The PDK used here is IHP SG13G2 with a modified .lib file: the timing, capacitance and power values were changed, while the .lef, .gds and wire RC files are unchanged. All results below are for the modified .lib, and differ from what the original PDK gives.

--- src/rtl/pwm_pkg.sv ---
// Definitions shared between the PWM generator and the ramp sequencer that feeds it.
package pwm_pkg;

    localparam int unsigned DefaultCntW = 20;
    localparam int unsigned DwellW      = 8;

    typedef enum logic [1:0] {
        StIdle   = 2'd0,
        StRamp   = 2'd1,
        StSteady = 2'd2
    } ramp_state_e;

endpackage

--- src/rtl/pwm_ramp_step.sv ---
// Saturating one-step move of the high-pulse width towards the effective target.
module pwm_ramp_step
    import pwm_pkg::*;
#(
    parameter int unsigned CNT_W = DefaultCntW
) (
    input  logic [CNT_W-1:0] hpw_i,
    input  logic [CNT_W-1:0] target_i,
    input  logic [CNT_W:0]   step_i,
    output logic [CNT_W-1:0] next_hpw_o,
    output logic             at_target_o
);

    logic [CNT_W:0]          hpw_ext;
    logic [CNT_W:0]          tgt_ext;
    logic [CNT_W:0]          sum;
    logic signed [CNT_W+1:0] diff;

    always_comb begin
        hpw_ext     = {1'b0, hpw_i};
        tgt_ext     = {1'b0, target_i};
        sum         = hpw_ext + step_i;
        // One extra sign bit so a large step below zero compares as negative instead of wrapping.
        diff        = $signed({1'b0, hpw_ext}) - $signed({1'b0, step_i});
        at_target_o = (hpw_i == target_i);
        next_hpw_o  = hpw_i;
        if (hpw_i < target_i) begin
            next_hpw_o = (sum > tgt_ext) ? target_i : sum[CNT_W-1:0];
        end else if (hpw_i > target_i) begin
            next_hpw_o = (diff < $signed({1'b0, tgt_ext})) ? target_i : diff[CNT_W-1:0];
        end
    end

endmodule

--- src/rtl/pwm_ramp.sv ---
// Soft-start sequencer: walks the PWM high-pulse width to a target, one step per dwell of
// accepted periods, then stops presenting parameters.
module pwm_ramp
    import pwm_pkg::*;
#(
    parameter int unsigned CNT_W  = DefaultCntW,
    parameter int unsigned STEP_W = 8
) (
    input  logic              i_sysclk,
    input  logic              i_arst,
    input  logic              i_start,
    input  logic [CNT_W-1:0]  i_period,
    input  logic [CNT_W-1:0]  i_target_hpw,
    input  logic [STEP_W-1:0] i_step,
    input  logic [DwellW-1:0] i_dwell,
    input  logic              i_pa,
    output logic              o_pv,
    output logic [CNT_W-1:0]  o_period,
    output logic [CNT_W-1:0]  o_hpw,
    output logic              o_busy,
    output logic              o_done
);

    ramp_state_e       state_q, state_d;
    logic [CNT_W-1:0]  period_q, period_d;
    logic [CNT_W-1:0]  target_q, target_d;
    logic [CNT_W:0]    step_q, step_d;
    logic [DwellW-1:0] dwell_q, dwell_d;
    logic [DwellW-1:0] cnt_q, cnt_d;
    logic [CNT_W-1:0]  hpw_q, hpw_d;
    logic              done_q, done_d;

    logic [CNT_W-1:0]  tgt_eff;
    logic [CNT_W:0]    step_eff;
    logic [DwellW-1:0] dwell_eff;
    logic [CNT_W-1:0]  init_hpw;
    logic [DwellW:0]   cnt_inc;
    logic              dwell_hit;
    logic [CNT_W-1:0]  next_hpw;
    logic              at_target;

    // Effective parameters as they would be latched this cycle.
    always_comb begin
        tgt_eff = i_target_hpw;
        if (i_target_hpw == '0) begin
            tgt_eff = {{(CNT_W-1){1'b0}}, 1'b1};
        end else if (i_target_hpw > i_period) begin
            tgt_eff = i_period;
        end
        step_eff = {{(CNT_W+1-STEP_W){1'b0}}, i_step};
        if (i_step == '0) begin
            step_eff = {{CNT_W{1'b0}}, 1'b1};
        end
        dwell_eff = (i_dwell == '0) ? {{(DwellW-1){1'b0}}, 1'b1} : i_dwell;
        init_hpw  = (step_eff > {1'b0, tgt_eff}) ? tgt_eff : step_eff[CNT_W-1:0];
    end

    always_comb begin
        cnt_inc   = {1'b0, cnt_q} + {{DwellW{1'b0}}, 1'b1};
        dwell_hit = (cnt_inc >= {1'b0, dwell_q});
    end

    pwm_ramp_step #(
        .CNT_W (CNT_W)
    ) u_step (
        .hpw_i       (hpw_q),
        .target_i    (target_q),
        .step_i      (step_q),
        .next_hpw_o  (next_hpw),
        .at_target_o (at_target)
    );

    always_comb begin
        state_d  = state_q;
        period_d = period_q;
        target_d = target_q;
        step_d   = step_q;
        dwell_d  = dwell_q;
        cnt_d    = cnt_q;
        hpw_d    = hpw_q;
        done_d   = 1'b0;

        // A start in any state latches parameters and restarts the dwell; it also masks i_pa.
        if (i_start) begin
            period_d = i_period;
            target_d = tgt_eff;
            step_d   = step_eff;
            dwell_d  = dwell_eff;
            cnt_d    = '0;
            state_d  = StRamp;
        end

        case (state_q)
            StIdle: begin
                if (i_start) begin
                    hpw_d = init_hpw;
                end
            end
            StRamp: begin
                if (!i_start && i_pa) begin
                    if (dwell_hit) begin
                        cnt_d = '0;
                        if (at_target) begin
                            done_d  = 1'b1;
                            state_d = StSteady;
                        end else begin
                            hpw_d = next_hpw;
                        end
                    end else begin
                        cnt_d = cnt_inc[DwellW-1:0];
                    end
                end
            end
            StSteady: begin
            end
            default: begin
                state_d = StIdle;
            end
        endcase
    end

    always_ff @(posedge i_sysclk) begin
        if (i_arst) begin
            state_q  <= StIdle;
            period_q <= '0;
            target_q <= '0;
            step_q   <= '0;
            dwell_q  <= '0;
            cnt_q    <= '0;
            hpw_q    <= '0;
            done_q   <= 1'b0;
        end else begin
            state_q  <= state_d;
            period_q <= period_d;
            target_q <= target_d;
            step_q   <= step_d;
            dwell_q  <= dwell_d;
            cnt_q    <= cnt_d;
            hpw_q    <= hpw_d;
            done_q   <= done_d;
        end
    end

    always_comb begin
        o_pv     = (state_q == StRamp);
        o_busy   = (state_q == StRamp);
        o_period = period_q;
        o_hpw    = hpw_q;
        o_done   = done_q;
    end

endmodule

--- config.mk ---
export PLATFORM = ihp-sg13g2
export DESIGN_NAME = pwm_ramp
export DESIGN_NICKNAME = d
export VERILOG_FILES = /design/src/rtl/pwm_pkg.sv /design/src/rtl/pwm_ramp_step.sv /design/src/rtl/pwm_ramp.sv
export SDC_FILE = /design/constraint.sdc
export NUM_CORES = 1
export LEC_CHECK = 0
export ABC_CLOCK_PERIOD_IN_PS = 6950
export BUFFER_PORTS_ARGS = -buffer_cell sg13g2_buf_1
export CAP_MARGIN = 20
export CORE_MARGIN = 20
export CORE_UTILIZATION = 60
export CTS_BUF_LIST = sg13g2_buf_4 sg13g2_buf_8
export CTS_CLUSTER_DIAMETER = 150
export DETAILED_ROUTE_END_ITERATION = 8
export LIB_FILES = /design/modified/sg13g2_stdcell_typ_1p20V_25C.lib
export PLACE_DENSITY = 0.8
export SYNTH_ARGS = -nofsm -noshare
export SYNTH_HDL_FRONTEND = slang
export SYNTH_SLANG_ARGS = --single-unit
--- constraint.sdc ---
create_clock -name i_sysclk -period 6.95 [get_ports i_sysclk]
set_input_delay 0 -clock i_sysclk [delete_from_list [all_inputs] [get_ports i_sysclk]]
set_output_delay 0 -clock i_sysclk [all_outputs]
set_load 0.02 [all_outputs]
--- ihp-sg13g2_excerpts/config.mk ---
# From ihp-sg13g2/config.mk (excerpt)
# A value set with ?= is a default, which the design's own settings replace.
export DONT_USE_CELLS += \
sg13g2_lgcp_1 \
sg13g2_sighold \
sg13g2_slgcp_1 \
sg13g2_dfrbp_2
export IO_PLACER_V ?= Metal2
export IO_PLACER_H ?= Metal3
export CORE_MARGIN ?= 17.5
export PLACE_DENSITY ?= 0.65
export MIN_ROUTING_LAYER    ?= Metal2
export MAX_ROUTING_LAYER    ?= Metal5
--- ihp-sg13g2_excerpts/tech.lef ---
# From ihp-sg13g2/lef/sg13g2_tech.lef (excerpt)
LAYER Metal2
  TYPE ROUTING ;
  DIRECTION VERTICAL ;
  PITCH 0.48 ;
  WIDTH 0.20 ;
END Metal2
LAYER Metal3
  TYPE ROUTING ;
  DIRECTION HORIZONTAL ;
  PITCH 0.42 ;
  WIDTH 0.20 ;
END Metal3
LAYER Metal4
  TYPE ROUTING ;
  DIRECTION VERTICAL ;
  PITCH 0.48 ;
  WIDTH 0.20 ;
END Metal4
LAYER Metal5
  TYPE ROUTING ;
  DIRECTION HORIZONTAL ;
  PITCH 0.42 ;
  WIDTH 0.20 ;
END Metal5
# From ihp-sg13g2/lef/sg13g2_stdcell.lef (excerpt)
SITE CoreSite
  CLASS CORE ;
  SIZE 0.48 BY 3.78 ;
END CoreSite
--- ihp-sg13g2_excerpts/setRC.tcl ---
# From ihp-sg13g2/setRC.tcl (excerpt)
# Resistance in kohm and capacitance in pF, per um of wire. Final timing uses extracted values instead.
set_layer_rc -layer Metal2 -resistance 2.53519E-03 -capacitance 1.69121E-04
set_layer_rc -layer Metal3 -resistance 1.54329E-03 -capacitance 1.82832E-04
set_layer_rc -layer Metal4 -resistance 6.31424E-04 -capacitance 1.66454E-04
set_layer_rc -layer Metal5 -resistance 6.84051E-04 -capacitance 8.57431E-05
set_wire_rc -signal -resistance 2.07259E-03 -capacitance 1.73072E-04
set_wire_rc -clock -resistance 2.48603E-03 -capacitance 1.44812E-04
--- ihp-sg13g2_excerpts/modified/cells.lib ---
/* Modified .lib (not the original IHP SG13G2 values) */
/* Excerpt of the modified library that the flow read. It holds, for a selection of cell families,
   the type with the most instances after synthesis of run 1. It also covers part of the worst setup
   path after synthesis of run 1. Delay tables are given for some arcs of that path, cut to the rows
   and columns near its slews and loads. Where several tables fit an arc's edges, the slowest sets
   its delay; tables that set no delay on this path are left out. Further tables are examples, with
   their first few index points only. Everything else is left out. */
/* /design/modified/sg13g2_stdcell_typ_1p20V_25C.lib (modified) */
library (sg13g2_stdcell_typ_1p20V_25C) {
  delay_model : table_lookup;
  capacitive_load_unit (1,pf);
  leakage_power_unit : "1pW";
  time_unit : "1ns";
  voltage_unit : "1V";
  nom_voltage : 1.2;
  power_lut_template (POWER_7x7ds1) {
    variable_1 : input_transition_time;
    variable_2 : total_output_net_capacitance;
  }
  lu_table_template (TIMING_DELAY_7x7ds1) {
    variable_1 : input_net_transition;
    variable_2 : total_output_net_capacitance;
  }
  power_lut_template (passive_POWER_7x1ds1) {
    variable_1 : input_transition_time;
  }
  cell (sg13g2_a21o_1) {
    area : 12.7008;
    pin (X) {
      direction : "output";
      function : "((A1*A2)+B1)";
      timing () {
        related_pin : "A2";
        timing_sense : positive_unate;
        timing_type : combinational;
        when : "!B1";
        cell_fall (TIMING_DELAY_7x7ds1) {
          index_1 ("0.0186, 0.0966");
          index_2 ("0.001, 0.0234");
          values ( \
            "0.0955253, 0.156781", \
            "0.125214, 0.187095" \
          );
        }
      }
    }
    pin (A1) {
      direction : "input";
      capacitance : 0.00241865;
    }
    pin (A2) {
      direction : "input";
      capacitance : 0.00249853;
    }
    pin (B1) {
      direction : "input";
      capacitance : 0.00234215;
    }
  }
  cell (sg13g2_a21oi_1) {
    area : 9.072;
    cell_leakage_power : 60.6728;
    pin (Y) {
      direction : "output";
      function : "!((A1*A2)+B1)";
      internal_power () {
        related_pin : "B1";
        rise_power (POWER_7x7ds1) {
          index_1 ("0.0186, 0.0966");
          index_2 ("0.001, 0.0234, 0.039");
          values ( \
            "0.00317488, 0.00380834, 0.0037499", \
            "0.00309073, 0.00345601, 0.00352401" \
          );
        }
      }
    }
    pin (A1) {
      direction : "input";
      capacitance : 0.00268239;
    }
    pin (A2) {
      direction : "input";
      capacitance : 0.00271405;
    }
    pin (B1) {
      direction : "input";
      capacitance : 0.00256168;
    }
  }
  cell (sg13g2_and2_1) {
    area : 9.072;
    cell_leakage_power : 75.6855;
    pin (X) {
      direction : "output";
      function : "(A*B)";
    }
    pin (A) {
      direction : "input";
      capacitance : 0.00233916;
    }
    pin (B) {
      direction : "input";
      capacitance : 0.00233323;
    }
  }
  cell (sg13g2_and4_1) {
    area : 14.5152;
    pin (X) {
      direction : "output";
      function : "(A*B*C*D)";
      timing () {
        related_pin : "C";
        timing_sense : positive_unate;
        timing_type : combinational;
        cell_rise (TIMING_DELAY_7x7ds1) {
          index_1 ("0.0186, 0.0966");
          index_2 ("0.001, 0.0234");
          values ( \
            "0.154672, 0.249537", \
            "0.186943, 0.282137" \
          );
        }
      }
    }
    pin (A) {
      direction : "input";
      capacitance : 0.00218019;
    }
    pin (B) {
      direction : "input";
      capacitance : 0.00229613;
    }
    pin (C) {
      direction : "input";
      capacitance : 0.00229189;
    }
    pin (D) {
      direction : "input";
      capacitance : 0.00229922;
    }
  }
  cell (sg13g2_buf_1) {
    area : 7.2576;
    cell_leakage_power : 84.9441;
    pin (X) {
      direction : "output";
      function : "A";
    }
    pin (A) {
      direction : "input";
      capacitance : 0.00217285;
    }
  }
  cell (sg13g2_buf_2) {
    area : 9.072;
    pin (X) {
      direction : "output";
      function : "A";
      timing () {
        related_pin : "A";
        timing_sense : positive_unate;
        timing_type : combinational;
        cell_fall (TIMING_DELAY_7x7ds1) {
          index_1 ("0.0186, 0.0966");
          index_2 ("0.001, 0.0468");
          values ( \
            "0.0775306, 0.155661", \
            "0.123607, 0.203389" \
          );
        }
      }
    }
    pin (A) {
      direction : "input";
      capacitance : 0.00251449;
    }
  }
  cell (sg13g2_dfrbpq_1) {
    area : 48.9888;
    cell_leakage_power : 352.256;
    pin (Q) {
      direction : "output";
      function : "IQ";
      timing () {
        related_pin : "CLK";
        timing_sense : non_unate;
        timing_type : rising_edge;
        cell_rise (TIMING_DELAY_7x7ds1) {
          index_1 ("0.0186, 0.0966");
          index_2 ("0.001, 0.0234, 0.039");
          values ( \
            "0.151623, 0.214909, 0.256926", \
            "0.188067, 0.251911, 0.29404" \
          );
        }
      }
    }
    pin (CLK) {
      direction : "input";
      capacitance : 0.00310204;
      internal_power () {
        rise_power (passive_POWER_7x1ds1) {
          index_1 ("0.0186, 0.0966");
          values ( \
            "0.013698, 0.013219" \
          );
        }
      }
    }
    pin (D) {
      direction : "input";
      capacitance : 0.00158997;
    }
    pin (RESET_B) {
      direction : "input";
      capacitance : 0.00569706;
    }
    ff (IQ,IQN) {
      clear : "RESET_B'";
      clocked_on : "CLK";
      next_state : "D";
    }
  }
  cell (sg13g2_inv_1) {
    area : 5.4432;
    cell_leakage_power : 35.9118;
    pin (Y) {
      direction : "output";
      function : "!(A)";
      timing () {
        related_pin : "A";
        timing_sense : negative_unate;
        timing_type : combinational;
        cell_rise (TIMING_DELAY_7x7ds1) {
          index_1 ("0.0186, 0.0966");
          index_2 ("0.001, 0.0234");
          values ( \
            "0.0271454, 0.112064", \
            "0.0525801, 0.16814" \
          );
        }
      }
    }
    pin (A) {
      direction : "input";
      capacitance : 0.00278143;
    }
  }
  cell (sg13g2_mux2_1) {
    area : 18.144;
    cell_leakage_power : 105.926;
    pin (X) {
      direction : "output";
      function : "(!S*A0)+(S*A1)";
      timing () {
        related_pin : "A0";
        timing_sense : positive_unate;
        timing_type : combinational;
        cell_rise (TIMING_DELAY_7x7ds1) {
          index_1 ("0.0186, 0.0966");
          index_2 ("0.001, 0.0234, 0.039");
          values ( \
            "0.068431, 0.1296, 0.168049", \
            "0.0991918, 0.160649, 0.199182" \
          );
        }
      }
    }
    pin (A0) {
      direction : "input";
      capacitance : 0.00330885;
    }
    pin (A1) {
      direction : "input";
      capacitance : 0.00343269;
    }
    pin (S) {
      direction : "input";
      capacitance : 0.00600987;
    }
  }
  cell (sg13g2_nand2_1) {
    area : 7.2576;
    cell_leakage_power : 45.4975;
    pin (Y) {
      direction : "output";
      function : "!(A*B)";
      internal_power () {
        related_pin : "B";
        rise_power (POWER_7x7ds1) {
          index_1 ("0.0186, 0.0966");
          index_2 ("0.001, 0.0234, 0.039");
          values ( \
            "0.0025895, 0.00278536, 0.0027526", \
            "0.00238699, 0.00260465, 0.00261155" \
          );
        }
      }
    }
    pin (A) {
      direction : "input";
      capacitance : 0.00274163;
    }
    pin (B) {
      direction : "input";
      capacitance : 0.00282921;
    }
  }
  cell (sg13g2_nand2b_2) {
    area : 14.5152;
    pin (Y) {
      direction : "output";
      function : "!(!A_N*B)";
      timing () {
        related_pin : "A_N";
        timing_sense : positive_unate;
        timing_type : combinational;
        cell_rise (TIMING_DELAY_7x7ds1) {
          index_1 ("0.0186, 0.0966");
          index_2 ("0.001, 0.0468");
          values ( \
            "0.0760484, 0.152578", \
            "0.120192, 0.197425" \
          );
        }
      }
    }
    pin (A_N) {
      direction : "input";
      capacitance : 0.0020897;
    }
    pin (B) {
      direction : "input";
      capacitance : 0.00533488;
    }
  }
  cell (sg13g2_nor2_1) {
    area : 7.2576;
    cell_leakage_power : 30.6817;
    pin (Y) {
      direction : "output";
      function : "!(A+B)";
    }
    pin (A) {
      direction : "input";
      capacitance : 0.00337515;
    }
    pin (B) {
      direction : "input";
      capacitance : 0.00324016;
    }
  }
  cell (sg13g2_nor2b_2) {
    area : 12.7008;
    pin (Y) {
      direction : "output";
      function : "!(A+!B_N)";
      timing () {
        related_pin : "B_N";
        timing_sense : positive_unate;
        timing_type : combinational;
        cell_rise (TIMING_DELAY_7x7ds1) {
          index_1 ("0.0186, 0.0966");
          index_2 ("0.001, 0.0468");
          values ( \
            "0.0926976, 0.252499", \
            "0.137569, 0.29751" \
          );
        }
      }
    }
    pin (A) {
      direction : "input";
      capacitance : 0.00629553;
    }
    pin (B_N) {
      direction : "input";
      capacitance : 0.00297532;
    }
  }
  cell (sg13g2_o21ai_1) {
    area : 9.072;
    cell_leakage_power : 81.0496;
    pin (Y) {
      direction : "output";
      function : "!((A1+A2)*B1)";
      timing () {
        related_pin : "A2";
        timing_sense : negative_unate;
        timing_type : combinational;
        cell_fall (TIMING_DELAY_7x7ds1) {
          index_1 ("0.0186, 0.0966");
          index_2 ("0.001, 0.0234");
          values ( \
            "0.0424682, 0.144367", \
            "0.0675708, 0.18224" \
          );
        }
      }
    }
    pin (A1) {
      direction : "input";
      capacitance : 0.00306811;
    }
    pin (A2) {
      direction : "input";
      capacitance : 0.00303995;
    }
    pin (B1) {
      direction : "input";
      capacitance : 0.00292076;
    }
  }
  cell (sg13g2_or2_1) {
    area : 9.072;
    cell_leakage_power : 88.4691;
    pin (X) {
      direction : "output";
      function : "(A+B)";
      timing () {
        related_pin : "B";
        timing_sense : positive_unate;
        timing_type : combinational;
        cell_rise (TIMING_DELAY_7x7ds1) {
          index_1 ("0.0186, 0.0966");
          index_2 ("0.001, 0.0234");
          values ( \
            "0.0495812, 0.111925", \
            "0.0820464, 0.145053" \
          );
        }
      }
    }
    pin (A) {
      direction : "input";
      capacitance : 0.00266625;
    }
    pin (B) {
      direction : "input";
      capacitance : 0.00248089;
    }
  }
  cell (sg13g2_tiehi) {
    area : 7.2576;
    cell_leakage_power : 34.259;
    pin (L_HI) {
      direction : "output";
      function : "1";
    }
  }
  cell (sg13g2_xnor2_1) {
    area : 14.5152;
    cell_leakage_power : 132.442;
    pin (Y) {
      direction : "output";
      function : "!(A^B)";
      timing () {
        related_pin : "A";
        timing_sense : non_unate;
        timing_type : combinational;
        cell_rise (TIMING_DELAY_7x7ds1) {
          index_1 ("0.0186, 0.0966, 0.174");
          index_2 ("0.001, 0.0234");
          values ( \
            "0.0522203, 0.178958", \
            "0.0786603, 0.20984", \
            "0.0950853, 0.236512" \
          );
        }
      }
    }
    pin (A) {
      direction : "input";
      capacitance : 0.00550935;
    }
    pin (B) {
      direction : "input";
      capacitance : 0.00498654;
    }
  }
}
(results with the modified .lib)
Word-level counts from Yosys, hierarchy flattened
Cells that the tools add are included.
{"block": "totals", "register_bits": 100, "latchBits": 0, "mem_bits_rw": 0, "rom_bits": 0, "inputBits": 60, "output_inout_bits": 43, "elab_cells": 63, "memories": 0}
{"block": "classes", "addsub": 3, "n_mul": 0, "div_mod_pow": 0, "magnitude_cmp": 7, "eq_ne": 8, "n_shift": 0, "mux": 24, "bitwise_logic": 3, "reduce_logical": 10}
{"operator": "20-bit 2-to-1 mux", "count": 11}
{"operator": "8-bit 2-to-1 mux", "count": 6}
{"operator": "21-bit by 20-bit > comparator with 1-bit output", "count": 2}
{"operator": "20-bit > comparator", "count": 2}
{"operator": "20-bit one-hot mux with 2 select lines", "count": 1}
{"operator": "22-bit by 21-bit less-than comparator with 1-bit output", "count": 1}
{"operator": "20-bit by 21-bit subtractor with 22-bit output", "count": 1}
{"operator": "20-bit by 21-bit adder with 21-bit output", "count": 1}
{"operator": "20-bit == test", "count": 1}
{"operator": "20-bit zero test", "count": 1}
{"operator": "20-bit less-than comparator", "count": 1}
{"operator": "8-bit zero test", "count": 2}
{"operator": "8-bit by 1-bit adder with 9-bit output, second input constant", "count": 1}
{"operator": "9-bit by 8-bit greater-or-equal comparator with 1-bit output", "count": 1}
{"operator": "2-bit 2-to-1 mux", "count": 4}
{"operator": "6-bit AND reduction", "count": 1}
{"operator": "2-bit by 1-bit inequality test with 1-bit output, second input constant", "count": 2}
{"operator": "2-bit inequality test, second input constant", "count": 2}
{"operator": "2-bit one-hot mux with 2 select lines", "count": 1}
{"operator": "4-bit OR reduction", "count": 1}
{"operator": "3-bit by 1-bit inequality test with 1-bit output, second input constant", "count": 1}
{"operator": "1-bit NOT", "count": 3}
{"operator": "2-bit by 1-bit == test with 1-bit output, second input constant", "count": 1}
{"operator": "2-bit == test, second input constant", "count": 1}
{"operator": "other kinds (6)", "count": 6}

Longest topological paths before layout
Gate-level depths: netlist of run 1.
{"block": "depth", "depth_word": 9, "mapped_depth": 24, "depth_no_buf": 14}

Hierarchy
From an unflattened synthesis of run 1, not the netlist that was laid out.
{"block": "unflattened", "hier_cells": 1784, "hier_area_um2": 20961.8}
{"module": "pwm_ramp", "n_inst": 1, "cells_each": 749, "area_per_inst_um2": 10557.6, "seq_area_each_um2": 4262.0}
{"module": "pwm_ramp_step", "n_inst": 1, "cells_each": 1035, "area_per_inst_um2": 10404.2, "seq_area_each_um2": 0.0}

Worst setup path after synthesis of run 1
No wires, ideal clock.
{"block": "synth_path", "kind": "register -> register", "startpoint": "register hpw_q[2], in the netlist o_hpw[2]", "endpoint": "register hpw_q[5], in the netlist o_hpw[5]", "setup_time_ns": 0.126, "arrival_ns": 2.905, "t_required_ns": 6.824, "setup_slack_ns": 3.919, "stages_incl_launch_ff": 25, "period_less_slack_ns": 3.031, "path_cell_list": "dfrbpq_1 -> buf_8 -> nor2b_2 -> buf_4 -> nand2b_2 -> buf_8 -> o21ai_1 -> buf_4 -> a21o_1 -> buf_8 -> a21o_1 -> buf_4 -> o21ai_1 -> nand3_1 -> nor4_2 -> a221oi_1 -> buf_2 -> o21ai_1 -> buf_4 -> and4_1 -> buf_4 -> or2_1 -> buf_8 -> a221oi_1 -> o21ai_1"}
{"block": "synth_between", "elab_chain_cells": 9, "elab_cells_between_ends": 18, "cone_classes": "2 x add/sub; 4 x order compare; 3 x eq/ne; 8 x mux; 1 x reduce/logical"}
{"item": "start, declared", "line": "pwm_ramp.sv:30", "rtl": "logic [CNT_W-1:0] hpw_q, hpw_d;"}
{"item": "start signal, assigned", "line": "pwm_ramp.sv:139", "rtl": "hpw_q <= hpw_d;"}
{"item": "20-bit by 21-bit subtractor with 22-bit output", "line": "pwm_ramp_step.sv:24", "rtl": "diff = $signed({1'b0, hpw_ext}) - $signed({1'b0, step_i});"}
{"item": "22-bit by 21-bit less-than comparator with 1-bit output", "line": "pwm_ramp_step.sv:30", "rtl": "next_hpw_o = (diff < $signed({1'b0, tgt_ext})) ? target_i : diff[CNT_W-1:0];"}
{"item": "20-bit 2-to-1 mux", "line": "pwm_ramp_step.sv:30"}
{"item": "20-bit 2-to-1 mux", "line": "pwm_ramp_step.sv:29", "rtl": "end else if (hpw_i > target_i) begin"}
{"item": "20-bit 2-to-1 mux", "line": "pwm_ramp_step.sv:27", "rtl": "if (hpw_i < target_i) begin"}
{"item": "20-bit 2-to-1 mux", "line": "pwm_ramp.sv:103", "rtl": "if (at_target) begin"}
{"item": "20-bit 2-to-1 mux", "line": "pwm_ramp.sv:101", "rtl": "if (dwell_hit) begin"}
{"item": "20-bit 2-to-1 mux", "line": "pwm_ramp.sv:100", "rtl": "if (!i_start && i_pa) begin"}
{"item": "20-bit one-hot mux with 2 select lines", "line": "pwm_ramp.sv:93", "rtl": "case (state_q)"}
Parallel ways exist; a longest one is shown, timed or not. The select of a mux whose other input is x is not followed.
A chain may end at the register's enable or synchronous reset.

Final worst setup path of run 1
{"block": "layout_path", "startpoint": "register hpw_q[2], in the netlist o_hpw[2]", "endpoint": "register hpw_q[1], in the netlist o_hpw[1]"}
Same word-level chain as after synthesis.

The excerpt's cells in the synthesized netlist of run 1
{"cell": "nand2_1", "count": 182, "total_area_um2": 1320.9}
{"cell": "nor2_1", "count": 155, "total_area_um2": 1124.9}
{"cell": "a21oi_1", "count": 130, "total_area_um2": 1179.4}
{"cell": "o21ai_1", "count": 119, "total_area_um2": 1079.6}
{"cell": "buf_1", "count": 117, "total_area_um2": 849.1}
{"cell": "dfrbpq_1", "count": 87, "total_area_um2": 4262.0}
{"cell": "inv_1", "count": 71, "total_area_um2": 386.5}
{"cell": "xnor2_1", "count": 44, "total_area_um2": 638.7}
{"cell": "a21o_1", "count": 44, "total_area_um2": 558.8}
{"cell": "and2_1", "count": 34, "total_area_um2": 308.4}
{"cell": "mux2_1", "count": 31, "total_area_um2": 562.5}
{"cell": "buf_2", "count": 25, "total_area_um2": 226.8}
{"cell": "or2_1", "count": 22, "total_area_um2": 199.6}
{"cell": "and4_1", "count": 12, "total_area_um2": 174.2}
{"cell": "nor2b_2", "count": 3, "total_area_um2": 38.1}
{"cell": "nand2b_2", "count": 2, "total_area_um2": 29.0}
{"cell": "tiehi", "count": 1, "total_area_um2": 7.3}
{"cell": "other types (21)", "count": 501, "total_area_um2": 5748.4}
{"cell": "all cells", "count": 1580, "total_area_um2": 18694.1}

Worst setup path after synthesis of run 1, arc by arc
No wires, ideal clock.
{"block": "synth_launch", "kind": "register -> register", "launch_clk_at_ns": 0.0000}
{"cell": "dfrbpq_1", "pins": "CLK to Q", "edges": "rise to rise", "input_transition_ns": 0.0000, "fanout": 2, "load_pF": 0.0284, "cell_delay_ns": 0.2194, "out_arrival_ns": 0.2194}
{"cell": "buf_8", "pins": "A to X", "edges": "rise to rise", "input_transition_ns": 0.1193, "fanout": 10, "load_pF": 0.0339, "cell_delay_ns": 0.1449, "out_arrival_ns": 0.3643}
{"cell": "nor2b_2", "pins": "B_N to Y", "edges": "rise to rise", "input_transition_ns": 0.0440, "fanout": 1, "load_pF": 0.0037, "cell_delay_ns": 0.1168, "out_arrival_ns": 0.4811}
{"cell": "buf_4", "pins": "A to X", "edges": "rise to rise", "input_transition_ns": 0.0455, "fanout": 9, "load_pF": 0.0270, "cell_delay_ns": 0.1354, "out_arrival_ns": 0.6165}
{"cell": "nand2b_2", "pins": "A_N to Y", "edges": "rise to rise", "input_transition_ns": 0.0568, "fanout": 1, "load_pF": 0.0084, "cell_delay_ns": 0.1100, "out_arrival_ns": 0.7265}
{"cell": "buf_8", "pins": "A to X", "edges": "rise to rise", "input_transition_ns": 0.0405, "fanout": 6, "load_pF": 0.0182, "cell_delay_ns": 0.0930, "out_arrival_ns": 0.8195}
{"cell": "o21ai_1", "pins": "A2 to Y", "edges": "rise to fall", "input_transition_ns": 0.0300, "fanout": 1, "load_pF": 0.0034, "cell_delay_ns": 0.0573, "out_arrival_ns": 0.8768}
{"cell": "buf_4", "pins": "A to X", "edges": "fall to fall", "input_transition_ns": 0.0549, "fanout": 10, "load_pF": 0.0284, "cell_delay_ns": 0.1257, "out_arrival_ns": 1.0025}
{"cell": "a21o_1", "pins": "A2 to X", "edges": "fall to fall", "input_transition_ns": 0.0474, "fanout": 1, "load_pF": 0.0081, "cell_delay_ns": 0.1259, "out_arrival_ns": 1.1284}
{"cell": "buf_8", "pins": "A to X", "edges": "fall to fall", "input_transition_ns": 0.0407, "fanout": 7, "load_pF": 0.0187, "cell_delay_ns": 0.1014, "out_arrival_ns": 1.2299}
{"cell": "a21o_1", "pins": "A2 to X", "edges": "fall to fall", "input_transition_ns": 0.0297, "fanout": 1, "load_pF": 0.0034, "cell_delay_ns": 0.1063, "out_arrival_ns": 1.3362}
{"cell": "buf_4", "pins": "A to X", "edges": "fall to fall", "input_transition_ns": 0.0281, "fanout": 5, "load_pF": 0.0139, "cell_delay_ns": 0.0964, "out_arrival_ns": 1.4326}
{"cell": "o21ai_1", "pins": "A1 to Y", "edges": "fall to rise", "input_transition_ns": 0.0331, "fanout": 1, "load_pF": 0.0030, "cell_delay_ns": 0.0928, "out_arrival_ns": 1.5254}
{"cell": "nand3_1", "pins": "B to Y", "edges": "rise to fall", "input_transition_ns": 0.0771, "fanout": 1, "load_pF": 0.0063, "cell_delay_ns": 0.1188, "out_arrival_ns": 1.6442}
{"cell": "nor4_2", "pins": "C to Y", "edges": "fall to rise", "input_transition_ns": 0.0908, "fanout": 2, "load_pF": 0.0052, "cell_delay_ns": 0.1638, "out_arrival_ns": 1.8080}
{"cell": "a221oi_1", "pins": "B1 to Y", "edges": "rise to fall", "input_transition_ns": 0.1339, "fanout": 1, "load_pF": 0.0025, "cell_delay_ns": 0.0897, "out_arrival_ns": 1.8977}
{"cell": "buf_2", "pins": "A to X", "edges": "fall to fall", "input_transition_ns": 0.0701, "fanout": 5, "load_pF": 0.0155, "cell_delay_ns": 0.1331, "out_arrival_ns": 2.0308}
{"cell": "o21ai_1", "pins": "A1 to Y", "edges": "fall to rise", "input_transition_ns": 0.0485, "fanout": 1, "load_pF": 0.0037, "cell_delay_ns": 0.1046, "out_arrival_ns": 2.1354}
{"cell": "buf_4", "pins": "A to X", "edges": "rise to rise", "input_transition_ns": 0.0815, "fanout": 5, "load_pF": 0.0136, "cell_delay_ns": 0.1459, "out_arrival_ns": 2.2813}
{"cell": "and4_1", "pins": "C to X", "edges": "rise to rise", "input_transition_ns": 0.0426, "fanout": 1, "load_pF": 0.0037, "cell_delay_ns": 0.1761, "out_arrival_ns": 2.4574}
{"cell": "buf_4", "pins": "A to X", "edges": "rise to rise", "input_transition_ns": 0.0487, "fanout": 4, "load_pF": 0.0153, "cell_delay_ns": 0.1254, "out_arrival_ns": 2.5827}
{"cell": "or2_1", "pins": "B to X", "edges": "rise to rise", "input_transition_ns": 0.0431, "fanout": 1, "load_pF": 0.0084, "cell_delay_ns": 0.0803, "out_arrival_ns": 2.6631}
{"cell": "buf_8", "pins": "A to X", "edges": "rise to rise", "input_transition_ns": 0.0432, "fanout": 5, "load_pF": 0.0135, "cell_delay_ns": 0.0923, "out_arrival_ns": 2.7554}
{"cell": "a221oi_1", "pins": "B1 to Y", "edges": "rise to fall", "input_transition_ns": 0.0273, "fanout": 1, "load_pF": 0.0030, "cell_delay_ns": 0.0548, "out_arrival_ns": 2.8102}
{"cell": "o21ai_1", "pins": "A1 to Y", "edges": "fall to rise", "input_transition_ns": 0.0650, "fanout": 1, "load_pF": 0.0016, "cell_delay_ns": 0.0949, "out_arrival_ns": 2.9052}
{"block": "synth_capture", "arrival_ns": 2.9052, "t_required_ns": 6.8239, "setup_slack_ns": 3.9187}

(results with the modified .lib)
==> results of run 1 <==
## stage by stage
stage	hold WS [ns]	total power, mW
after detailed placement	0.197	1.43
after global routing	0.0112	1.91
after floorplan	0.110	1.35
after global placement	0.197	1.42
final	0.0265	1.84
after CTS	0.000349	1.83
## cells in the final DEF (no fill, tap or decap)
cell / count
nand2_2: 1
nor4_1: 29
mux2_1: 31
dlygate4sd3_1: 22
buf_1: 201
nand2_1: 182
or4_1: 7
and2_1: 34
nor2_2: 1
xnor2_1: 44
nand2b_2: 2
tiehi: 87
a221oi_1: 67
a21oi_2: 3
nor2_1: 155
nor3_1: 54
inv_1: 71
nand3_1: 66
buf_8: 17
nor4_2: 5
and3_1: 19
nand3b_1: 13
or3_1: 12
nand4_1: 37
nor2b_2: 3
dfrbpq_1: 87
o21ai_1: 119
xor2_1: 19
a21oi_1: 130
a21o_1: 44
nand2b_1: 59
nor3_2: 3
or2_1: 22
and4_1: 12
buf_4: 9
nor2b_1: 35
a22oi_1: 38
inv_2: 1
## sequential cells by signal, summed over array words and instances, names as in the netlist
| signal | cells |
|---|---|
| state_q | 2 |
| step_q | 8 |
| o_period | 20 |
| dwell_q | 8 |
| o_done | 1 |
| target_q | 20 |
| o_hpw | 20 |
| cnt_q | 8 |
## layer usage
| metal | global-route usage, % | vias to the layer above | wire, microns |
|---|---|---|---|
| Metal2 | 32.3 | 5483 | 21900 |
| Metal4 | 1.06 | 18 | 4340 |
| Metal5 | 0 | - | 150 |
| Metal3 | 20.7 | 697 | 21500 |
| Metal1 | - | 5794 | - |
## power breakdown
group	total (mW)	internal (mW)	switching [mW]
combinational	0.553	0.247	0.306
clock	0.393	0.245	0.148
sequential	0.895	0.874	0.0217
total	1.84	1.37	0.475
## what timing repair did
item | CTS | global route
resized for setup | 0 | 0
endpoints found under the hold margin | 21 | 0
setup endpoints to repair | 0 | 0
hold buffers | 22 | 0
setup buffers | 0 | 0
## kinds of logic after synthesis
kind of cell | share of synthesized area, %
simple gates | 35.8
flops | 22.8
mux | 3.01
compound gates | 22.7
other cells | 0.0388
buf+inv | 10.7
xor+xnor | 4.89
## critical path, stage by stage (launching register included)
cell and delay, ns:
dfrbpq_1 0.20, buf_1 0.20, inv_1 0.10, a221oi_1 0.23
o21ai_1 0.34, buf_1 0.28, nand4_1 0.32, buf_1 0.32
a21oi_2 0.14, buf_1 0.23, nor2_1 0.10, a221oi_1 0.26
a221oi_1 0.20, or2_1 0.15, o21ai_1 0.21, nand3_1 0.46
buf_1 0.30, nor3_1 0.14, nor4_1 0.08, nor3_1 0.12
## area by class of cell
class | count | area, sq um
clock buffers | 26 | 532
repair buffers | 223 | 1820
multi-input cells | 1246 | 12400
inverters | 72 | 394
flip-flops and latches | 87 | 4260
tie cells | 87 | 631
fillers | 1658 | 9910
## worst paths after layout
check,from,endpoint,cells past startpoint
setup / recovery,o_hpw[2],o_hpw[1],19
hold / removal,i_period[1],o_period[1],3
setup reg to reg,o_hpw[2],o_hpw[1],19
hold reg to reg,o_period[16],o_period[16],2
==> tab_implementation.tex, run 1 <==
\begin{tabular}{lr}
\hline
Metric & Value \\
\hline
\multicolumn{2}{l}{\textbf{Run status}} \\
Run status & complete, but fails checks \\
Violations in the final reports & fanout limit \\
\multicolumn{2}{l}{\textbf{Timing}} \\
Peak Freq & 0.223 GHz \\
Slew at the pin closest to its max-slew limit & 0.669 ns \\
Setup repair after global routing missed its margin & no \\
Setup Skew & 0.0146 ns \\
Endpoints failing hold & 0 \\
Max-Slew Margin vs Limit & 73.3\% \\
Pins over their fanout limit & 1 \\
Period Utilization, post-route & 64.6\% \\
Post-route setup slack & 2.46 ns \\
Setup TNS Final & 0 ns \\
Final critical delay including setup and external delays & 4.49 ns \\
Setup violation total in the final timing report & 0 \\
Final-report max-slew violation count & 0 \\
\multicolumn{2}{l}{\textbf{Clock network}} \\
CTS Sinks & 87 \\
Number of buffers created by CTS & 17 \\
Maximum clock path buffer count & 2 \\
H-tree lvl count & 4 \\
Root buffer cell & buf\_8 \\
Clock-pin slew on the worst setup and hold paths & 0.05 ns \\
Later-pin clock latency in the skew report & 0.31 ns \\
CTS tree & built \\
\multicolumn{2}{l}{\textbf{Synthesis}} \\
Top area cells in the synthesized netlist & dfrbpq\_1 23\%, nand2\_1 7.1\%, a21oi\_1 6.3\% \\
Post-synthesis cell area & 18700 sq um \\
Post-synth top cells & 182 x nand2\_1, 155 x nor2\_1, 130 x a21oi\_1 \\
Cell taking the most area after synthesis & dfrbpq\_1 \\
Synthesized area divided by synthesized cell count & 11.8 sq um \\
Number of warnings issued by yosys & 1 \\
Distinct cells, synth & 38 \\
Dominant cell by count in the synthesized netlist & nand2\_1 \\
Number of synthesized register bits & 87 \\
Number of standard cells after synthesis & 1580 \\
Dominant synthesized flop cell & dfrbpq\_1 \\
Sequential-to-total area share from yosys stat & 22.8\% \\
Area fraction of the dominant cell type after synthesis & 22.8\% \\
\multicolumn{2}{l}{\textbf{Floorplanning}} \\
Tapcell count & 0 \\
Standard-cell row count & 45 \\
Core outline area & 30000 sq um \\
Area enclosed by the die boundary & 46900 sq um \\
Starting Density & 62.4\% \\
Die span in y & 217 microns \\
I/O pin count & 103 \\
Die width & 217 microns \\
\multicolumn{2}{l}{\textbf{Worst setup path}} \\
Critical Path Sink Type & flip-flop \\
Max Fanout on Critical Path & 8 \\
Arrival @ worst endpoint & 4.66 ns \\
Worst Path Required & 7.12 ns \\
Setup slack of the worst register-to-register path & 2.46 ns \\
Startpoint type of the worst setup path & flip-flop \\
Setup CP Type & flip-flop to flip-flop \\
\multicolumn{2}{l}{\textbf{Power and ir drop}} \\
Ratio of total power to cell area & 91.8 nW/um\^{}2 \\
P\_leak & 413 nW \\
Max IR drop VDD & 2.15 mV \\
\multicolumn{2}{l}{\textbf{Placement}} \\
Pre-CTS setup slack & 2.75 ns \\
Total cell area at the placement stage & 19200 sq um \\
Total instance count after detailed placement & 1693 \\
Gp weighted congestion & 0.605 \\
Final HPWL DP & 38000 microns \\
Number of port buffers & 102 \\
\multicolumn{2}{l}{\textbf{Cells and area}} \\
Number of antenna repair diodes & 0 \\
Final instance area & 20100 sq um \\
Fin util & 66.9\% \\
Filler-free cell count of the finished design & 1741 \\
Synth-to-layout area growth & 7.28\% \\
Fraction of final layout cells with drive strength greater than 1 & 2.58\% \\
Count of nets after finishing & 1794 \\
\multicolumn{2}{l}{\textbf{Route}} \\
DR WL/cell & 27.5 microns \\
Detailed Routing Iterations Pass 1 & 5 \\
Routed vias/inst & 6.89 \\
Vias after detailed routing & 12.0k \\
Number of remaining DRC errors & 0 \\
Number of DRC violations after detailed-routing iteration 0 & 947 \\
Number of routed nets with antenna violations & 0 \\
Total wire length after detailed routing & 47900 microns \\
\multicolumn{2}{l}{\textbf{GRT}} \\
Vias in the first global route & 11.3k \\
Congestion Overflow GR & 0 \\
Tot GR Track Use & 13.2\% \\
Antenna violations before repair & 0 \\
First-pass GRT wire length & 74200 microns \\
Pin count of the biggest net entering global routing & 17 \\
\multicolumn{2}{l}{\textbf{Hold path}} \\
Path category of the worst min-delay check & input port to flip-flop \\
\multicolumn{2}{l}{\textbf{Flow run}} \\
Count of maximum capacitance violations & 0 \\
\hline
\end{tabular}
No activity file was read; power rests on OpenSTA's default activity.
==> run 2: changes to the inputs <==
--- a/config.mk
+++ b/config.mk
@@ -5,11 +5,11 @@
 export SDC_FILE = /design/constraint.sdc
 export NUM_CORES = 1
 export LEC_CHECK = 0
-export ABC_CLOCK_PERIOD_IN_PS = 6950
+export ABC_CLOCK_PERIOD_IN_PS = 4000
 export BUFFER_PORTS_ARGS = -buffer_cell sg13g2_buf_1
 export CAP_MARGIN = 20
 export CORE_MARGIN = 20
-export CORE_UTILIZATION = 60
+export CORE_UTILIZATION = 57
 export CTS_BUF_LIST = sg13g2_buf_4 sg13g2_buf_8
 export CTS_CLUSTER_DIAMETER = 150
 export DETAILED_ROUTE_END_ITERATION = 8
==> constraint.sdc (replaced) <==
create_clock -name i_sysclk -period 4 [get_ports i_sysclk]
set_input_delay 0 -clock i_sysclk [delete_from_list [all_inputs] [get_ports i_sysclk]]
set_output_delay 0 -clock i_sysclk [all_outputs]
set_load 0.02 [all_outputs]
(results with the modified .lib)
==> tab_implementation.tex, run 2 (synthesized netlist as in run 1, its figures left out) <==
\begin{tabular}{lr}
\hline
Metric & Value \\
\hline
\multicolumn{2}{l}{\textbf{Worst setup path}} \\
Max Fanout on Critical Path & 8 (unchanged) \\
Worst Path Required & 4.20 ns (-2.92 ns) \\
Arrival @ worst endpoint & 3.95 ns (-0.71 ns) \\
Startpoint type of the worst setup path & flip-flop \\
Critical-path cell list & nor2b\_2 > a221oi\_1 > o21ai\_1 > buf\_1 > a21o\_1 > o21ai\_1 > nand2\_1 > a221oi\_1 > nand3\_1 > a221oi\_1 > o21ai\_1 > and4\_1 > nor2\_2 > mux2\_1 > a21o\_1 \\
Slowest cell on crit path & a221oi\_1 \\
R2R Path Start & o\_hpw[0] \\
Worst stage delay on the critical path & 0.44 ns (-0.02 ns) \\
Source of the critical timing path & o\_hpw[0] \\
Setup CP Type & flip-flop to flip-flop \\
Dominant delay contributor by cell family on the critical path & compound AO/OA/AOI/OAI gates \\
Setup slack of the worst register-to-register path & 0.26 ns (-2.20 ns) \\
Critical Path Sink Type & flip-flop \\
Buffers and inverters on the worst path & 1 (-5) \\
\multicolumn{2}{l}{\textbf{Power and ir drop}} \\
P\_leak & 484 nW (+17\%) \\
Ratio of total power to cell area & 159 nW/um\^{}2 (+73\%) \\
Max IR drop VDD & 7.69 mV (+260\%) \\
\multicolumn{2}{l}{\textbf{Floorplanning}} \\
Standard-cell row count & 47 (+4.4\%) \\
Starting Density & 58.3\% (-4.1 points) \\
I/O pin count & 103 (unchanged) \\
Tapcell count & 0 (unchanged) \\
Area enclosed by the die boundary & 48900 sq um (+4.3\%) \\
Die span in y & 221 microns (+2.1\%) \\
Die width & 221 microns (+2.1\%) \\
Core outline area & 32100 sq um (+7.0\%) \\
\multicolumn{2}{l}{\textbf{Route}} \\
Vias after detailed routing & 12.2k (+1.5\%) \\
Number of DRC violations after detailed-routing iteration 0 & 914 (-3.5\%) \\
Total wire length after detailed routing & 47900 microns (about the same) \\
Routed vias/inst & 6.92 (+0.43\%) \\
Detailed Routing Iterations Pass 1 & 5 (unchanged) \\
DR WL/cell & 27.2 microns (-1.1\%) \\
Number of routed nets with antenna violations & 0 (unchanged) \\
Number of remaining DRC errors & 0 (unchanged) \\
\multicolumn{2}{l}{\textbf{Timing}} \\
Max-Slew Margin vs Limit & 73.0\% (-0.31 points) \\
Peak Freq & 0.267 GHz (+20\%) \\
Setup violation total in the final timing report & 0 (unchanged) \\
Setup Skew & 0.00938 ns (-0.00518 ns) \\
Setup repair after global routing missed its margin & no \\
Setup TNS Final & 0 ns (unchanged) \\
Hold slack final & 0.0345 ns (+0.00798 ns) \\
Slew at the pin closest to its max-slew limit & 0.677 ns (+0.00771 ns) \\
Final-report max-slew violation count & 0 (unchanged) \\
Period Utilization, post-route & 93.6\% (+29 points) \\
Endpoints failing hold & 0 (unchanged) \\
Final critical delay including setup and external delays & 3.74 ns (-0.746 ns) \\
Pins over their fanout limit & 1 (unchanged) \\
\multicolumn{2}{l}{\textbf{Cells and area}} \\
Fin util & 63.3\% (-3.6 points) \\
Fraction of final layout cells with drive strength greater than 1 & 2.84\% (+0.26 points) \\
Filler-free cell count of the finished design & 1760 (+1.1\%) \\
Number of antenna repair diodes & 0 (unchanged) \\
Synth-to-layout area growth & 8.59\% \\
Most common cell after layout, fill and taps aside & buf\_1 \\
Count of nets after finishing & 1813 (+1.1\%) \\
Number of filler cells placed in the layout & 1795 (+8.3\%) \\
Commonest non-fill, non-tap cells in the layout & 207 x buf\_1, 182 x nand2\_1, 155 x nor2\_1, 130 x a21oi\_1, 119 x o21ai\_1 \\
\multicolumn{2}{l}{\textbf{Run status}} \\
Run status & complete, but fails checks \\
Violations in the final reports & fanout limit \\
\multicolumn{2}{l}{\textbf{Clock network}} \\
Number of buffers created by CTS & 17 (unchanged) \\
Clock-pin slew on the worst setup and hold paths & 0.05 ns (about the same) \\
CTS tree & built \\
Later-pin clock latency in the skew report & 0.31 ns (about the same) \\
Root buffer cell & buf\_8 \\
\# resized after CTS & 0 (unchanged) \\
CTS Sinks & 87 (unchanged) \\
Maximum clock path buffer count & 2 (unchanged) \\
H-tree lvl count & 4 (unchanged) \\
\multicolumn{2}{l}{\textbf{GRT}} \\
Metal4 demand-to-capacity share in global routing & 1.17\% (+0.12 points) \\
Pin count of the biggest net entering global routing & 17 (unchanged) \\
Highest-utilization routing layer at the global route stage & Metal2 \\
Tot GR Track Use & 13.0\% (-0.21 points) \\
GR Layer Usage Metal2 & 31.7\% (-0.62 points) \\
Metal3 Use GR & 20.4\% (-0.38 points) \\
First-pass GRT wire length & 74600 microns (+0.65\%) \\
Vias in the first global route & 11.5k (+1.7\%) \\
Congestion Overflow GR & 0 (unchanged) \\
Antenna violations before repair & 0 (unchanged) \\
\multicolumn{2}{l}{\textbf{Placement}} \\
Number of port buffers & 102 (unchanged) \\
Gp weighted congestion & 0.611 (+1.0\%) \\
Total instance count after detailed placement & 1700 (+0.41\%) \\
Final HPWL DP & 38100 microns (+0.31\%) \\
\multicolumn{2}{l}{\textbf{Hold path}} \\
Start point of the worst hold path & i\_period[15] \\
Path category of the worst min-delay check & input port to flip-flop \\
\multicolumn{2}{l}{\textbf{Flow run}} \\
Count of maximum capacitance violations & 0 (unchanged) \\
\hline
\end{tabular}
==> run 2: cell types whose count changed in the layout (fill, tap and decap cells not counted) <==
cell	change
buf_1	+6
buf_2	+2
buf_4	+2
buf_8	+1
dlygate4sd3_1	+8
==> run 2: cell type report <==
type | instances | area, sq um | area share, %
multi-input cells | 1246 | 12400 | 61.2
flip-flops and latches | 87 | 4260 | 21.0
repair buffers | 242 | 2060 | 10.2
tie cells | 87 | 631 | 3.11
clock buffers | 26 | 532 | 2.62
inverters | 72 | 394 | 1.94
==> run 2: where the power goes <==
group | internal (mW) | switching [mW]
Sequential | 1.52 | 0.0393
Clock | 0.426 | 0.262
Combinational | 0.446 | 0.529
==> run 2: final timing paths <==
kind,end,cells after the start
setup / recovery,o_hpw[0],15
hold / removal,o_period[15],3
setup reg to reg,o_hpw[0],15
hold reg to reg,o_period[13],2
==> run 2: metrics by stage <==
| stage | total power [mW] | setup WS (ns) | area, sq um |
|---|---|---|---|
| 2_1_floorplan | 2.34 | 0.969 | 19300 |
| 3_3_place_gp | 2.47 | 0.432 | 19200 |
| 3_5_place_dp | 2.49 | 0.270 | 19200 |
| 4_1_cts | 3.19 | 0.247 | 20200 |
| 5_1_grt | 3.34 | 0.0349 | 20300 |
| 6_report | 3.22 | 0.256 | 20300 |
==> run 2: layer usage <==
metal   vias up  wire length (microns)
Metal1     5833                      -
Metal3      714                  21200
Metal2     5583                  22300
Metal4       45                   4050
Metal5        -                    291
==> run 2: timing repair <==
action / CTS / global route
setup endpoints to repair: 0 / 14
endpoints found under the hold margin: 32 / 1
hold buffers: 29 / 1
setup buffers: 0 / 4
==> run 2: worst reg2reg max path, stage delays in order (launching register included) <==
cell and delay (ns):
dfrbpq_1 0.24, nor2b_2 0.10, a221oi_1 0.44, o21ai_1 0.35, buf_1 0.21, a21o_1 0.19
o21ai_1 0.22, nand2_1 0.10, a221oi_1 0.14, nand3_1 0.20, a221oi_1 0.39, o21ai_1 0.27
and4_1 0.24, nor2_2 0.27, mux2_1 0.20, a21o_1 0.11
==> run 3: changes to the inputs <==
--- a/config.mk
+++ b/config.mk
@@ -5,11 +5,11 @@
 export SDC_FILE = /design/constraint.sdc
 export NUM_CORES = 1
 export LEC_CHECK = 0
-export ABC_CLOCK_PERIOD_IN_PS = 4000
+export ABC_CLOCK_PERIOD_IN_PS = 4570
 export BUFFER_PORTS_ARGS = -buffer_cell sg13g2_buf_1
 export CAP_MARGIN = 20
 export CORE_MARGIN = 20
-export CORE_UTILIZATION = 57
+export CORE_UTILIZATION = 60
 export CTS_BUF_LIST = sg13g2_buf_4 sg13g2_buf_8
 export CTS_CLUSTER_DIAMETER = 150
 export DETAILED_ROUTE_END_ITERATION = 8
==> constraint.sdc (replaced) <==
create_clock -name i_sysclk -period 4.57 [get_ports i_sysclk]
set_input_delay 0 -clock i_sysclk [delete_from_list [all_inputs] [get_ports i_sysclk]]
set_output_delay 0 -clock i_sysclk [all_outputs]
set_load 0.02 [all_outputs]
(results with the modified .lib)
==> tab_implementation.tex, run 3 (synthesized netlist as in run 1, its figures left out) <==
\begin{tabular}{lr}
\hline
Metric & Value \\
\hline
\multicolumn{2}{l}{\textbf{Run status}} \\
Run status & complete, but fails checks \\
Violations in the final reports & fanout limit \\
\multicolumn{2}{l}{\textbf{Clock network}} \\
Number of buffers created by CTS & 17 (unchanged) \\
Root buffer cell & buf\_8 \\
CTS Sinks & 87 (unchanged) \\
CTS tree & built \\
Clock-pin slew on the worst setup and hold paths & 0.05 ns (about the same) \\
Later-pin clock latency in the skew report & 0.32 ns (about the same) \\
Maximum clock path buffer count & 2 (unchanged) \\
\# resized after CTS & 0 (unchanged) \\
H-tree lvl count & 4 (unchanged) \\
\multicolumn{2}{l}{\textbf{Cells and area}} \\
Fin util & 67.3\% (+3.9 points) \\
Most common cell after layout, fill and taps aside & buf\_1 \\
Fraction of final layout cells with drive strength greater than 1 & 2.63\% (-0.21 points) \\
Commonest non-fill, non-tap cells in the layout & 204 x buf\_1, 182 x nand2\_1, 155 x nor2\_1, 130 x a21oi\_1, 119 x o21ai\_1 \\
Count of nets after finishing & 1802 (-0.61\%) \\
Number of antenna repair diodes & 0 (unchanged) \\
Filler-free cell count of the finished design & 1749 (-0.63\%) \\
Final instance area & 20200 sq um (-0.73\%) \\
Synth-to-layout area growth & 7.79\% \\
\multicolumn{2}{l}{\textbf{Power and ir drop}} \\
Ratio of total power to cell area & 139 nW/um\^{}2 (-12\%) \\
Gate power share & 29.8\% (-0.5 points) \\
Total net switching power & 0.724 mW (-13\%) \\
Switch share & 25.8\% (+0.058 points) \\
Share of power burned in registers & 48.5\% (about the same) \\
Internal power of the cells & 2.08 mW (-13\%) \\
P\_leak & 413 nW (-14\%) \\
Max IR drop VDD & 3.67 mV (-52\%) \\
Fraction of power consumed by the clock network & 21.6\% (+0.2 points) \\
\multicolumn{2}{l}{\textbf{GRT}} \\
First-pass GRT wire length & 73800 microns (-1.1\%) \\
Congestion Overflow GR & 0 (unchanged) \\
Antenna violations before repair & 0 (unchanged) \\
Pin count of the biggest net entering global routing & 17 (unchanged) \\
Vias in the first global route & 11.3k (-1.2\%) \\
Tot GR Track Use & 13.1\% (+0.16 points) \\
\multicolumn{2}{l}{\textbf{Route}} \\
DR WL/cell & 27.0 microns (-0.87\%) \\
Number of routed nets with antenna violations & 0 (unchanged) \\
Total wire length after detailed routing & 47200 microns (-1.5\%) \\
Number of remaining DRC errors & 0 (unchanged) \\
Routed vias/inst & 6.82 (-1.4\%) \\
Vias after detailed routing & 11.9k (-2.0\%) \\
Number of DRC violations after detailed-routing iteration 0 & 1077 (+18\%) \\
Metal4 routed wirelength & 4150 microns (+2.4\%) \\
Post-route Metal2 wirelength & 21900 microns (-2.0\%) \\
Metal3 layer wire length in the routed design & 21100 microns (-0.51\%) \\
Detailed Routing Iterations Pass 1 & 5 (unchanged) \\
\multicolumn{2}{l}{\textbf{Placement}} \\
Final HPWL DP & 37400 microns (-1.7\%) \\
Number of port buffers & 102 (unchanged) \\
Pre-CTS setup slack & 0.612 ns (+0.342 ns) \\
Total instance count after detailed placement & 1697 (-0.18\%) \\
Total cell area at the placement stage & 19200 sq um (-0.16\%) \\
Gp weighted congestion & 0.598 (-2.3\%) \\
\multicolumn{2}{l}{\textbf{Timing}} \\
Final critical delay including setup and external delays & 4.13 ns (+0.390 ns) \\
Slew at the pin closest to its max-slew limit & 0.653 ns (-0.0237 ns) \\
Post-route setup slack & 0.436 ns (+0.180 ns) \\
Final-report max-slew violation count & 0 (unchanged) \\
Period Utilization, post-route & 90.5\% (-3.1 points) \\
Max-Slew Margin vs Limit & 73.9\% (+0.94 points) \\
Setup violation total in the final timing report & 0 (unchanged) \\
Setup repair after global routing missed its margin & no \\
Peak Freq & 0.242 GHz (-9.4\%) \\
Setup TNS Final & 0 ns (unchanged) \\
Pins over their fanout limit & 1 (unchanged) \\
Setup Skew & 0.0164 ns (+0.00706 ns) \\
Endpoints failing hold & 0 (unchanged) \\
\multicolumn{2}{l}{\textbf{Floorplanning}} \\
Core outline area & 30000 sq um (-6.5\%) \\
Starting Density & 62.4\% (+4.1 points) \\
Area enclosed by the die boundary & 46900 sq um (-4.1\%) \\
Die width & 217 microns (-2.1\%) \\
Die span in y & 217 microns (-2.1\%) \\
I/O pin count & 103 (unchanged) \\
Tapcell count & 0 (unchanged) \\
Standard-cell row count & 45 (-4.3\%) \\
\multicolumn{2}{l}{\textbf{Worst setup path}} \\
R2r worst-path depth & 18 (+3) \\
Setup CP Type & flip-flop to flip-flop \\
Max Fanout on Critical Path & 8 (unchanged) \\
Startpoint type of the worst setup path & flip-flop \\
Critical Path Sink Type & flip-flop \\
Arrival @ worst endpoint & 4.31 ns (+0.36 ns) \\
Worst Path Required & 4.75 ns (+0.55 ns) \\
\multicolumn{2}{l}{\textbf{Hold path}} \\
Hold-critical path depth & 3 (unchanged) \\
Path category of the worst min-delay check & input port to flip-flop \\
\multicolumn{2}{l}{\textbf{Flow run}} \\
Count of maximum capacitance violations & 0 (unchanged) \\
\hline
\end{tabular}
## run 3: cell types whose count changed in the layout (fill, tap and decap cells not counted), sizes merged
cell         change
buf              -7
dlygate4sd3      -4
## run 3: final timing paths
kind                                   from     endpoint  slack [ns]
worst max-delay path              step_q[1]     o_hpw[1]        0.44
worst min-delay path              i_step[7]    step_q[7]        0.02
worst max register to register    step_q[1]     o_hpw[1]        0.44
worst min register to register  o_period[4]  o_period[4]        0.30
## run 3: timing repair
action,4_1_cts,5_1_grt
setup buffers,0,0
hold buffers,26,0
endpoints found under the hold margin,25,0
## run 3: critical path, cell delays in order, from the launching register on
cell      delay, ns
dfrbpq_1       0.19
buf_1          0.19
nand2b_1       0.15
a221oi_1       0.40
o21ai_1        0.33
buf_2          0.24
nand4_1        0.11
buf_1          0.25
a21o_1         0.20
nor2_1         0.06
nor4_1         0.18
a221oi_1       0.22
or2_1          0.14
o21ai_1        0.21
nand3_1        0.44
buf_1          0.30
nor3_1         0.18
nor4_1         0.09
nor3_1         0.12
## run 3: area by class of cell
class | instances | area (sq um)
Inverter | 72 | 394
Multi-Input combinational cell | 1246 | 12400
Clock buffer | 26 | 532
Timing Repair Buffer | 231 | 1910
Fill cell | 1622 | 9810
Tie cell | 87 | 631
Sequential cell | 87 | 4260
## run 3: power by group through the flow
stage               logic, mW  registers [mW]  clock network (mW)
floorplan               0.685            1.36                   0
global placement        0.780            1.38                   0
detailed placement      0.796            1.38                   0
CTS                     0.814            1.36               0.616
global route            0.902            1.36               0.646
finish                  0.836            1.36               0.607
## run 3: metal layers
layer   part of all wire, %  global-route usage (%)  up-vias
Metal2                   46                    32.3     5451
Metal1                    -                       -     5820
Metal5                0.083                       0        -
Metal3                   45                    20.4      652
Metal4                  8.8                    1.19        6
## run 3: per-stage QoR
step / hold slack [ns] / power [mW]
finish: 0.0234 / 2.80
global route: 0.0189 / 2.91
CTS: 0.00315 / 2.79
detailed placement: 0.209 / 2.17
global placement: 0.194 / 2.16
floorplan: 0.110 / 2.05
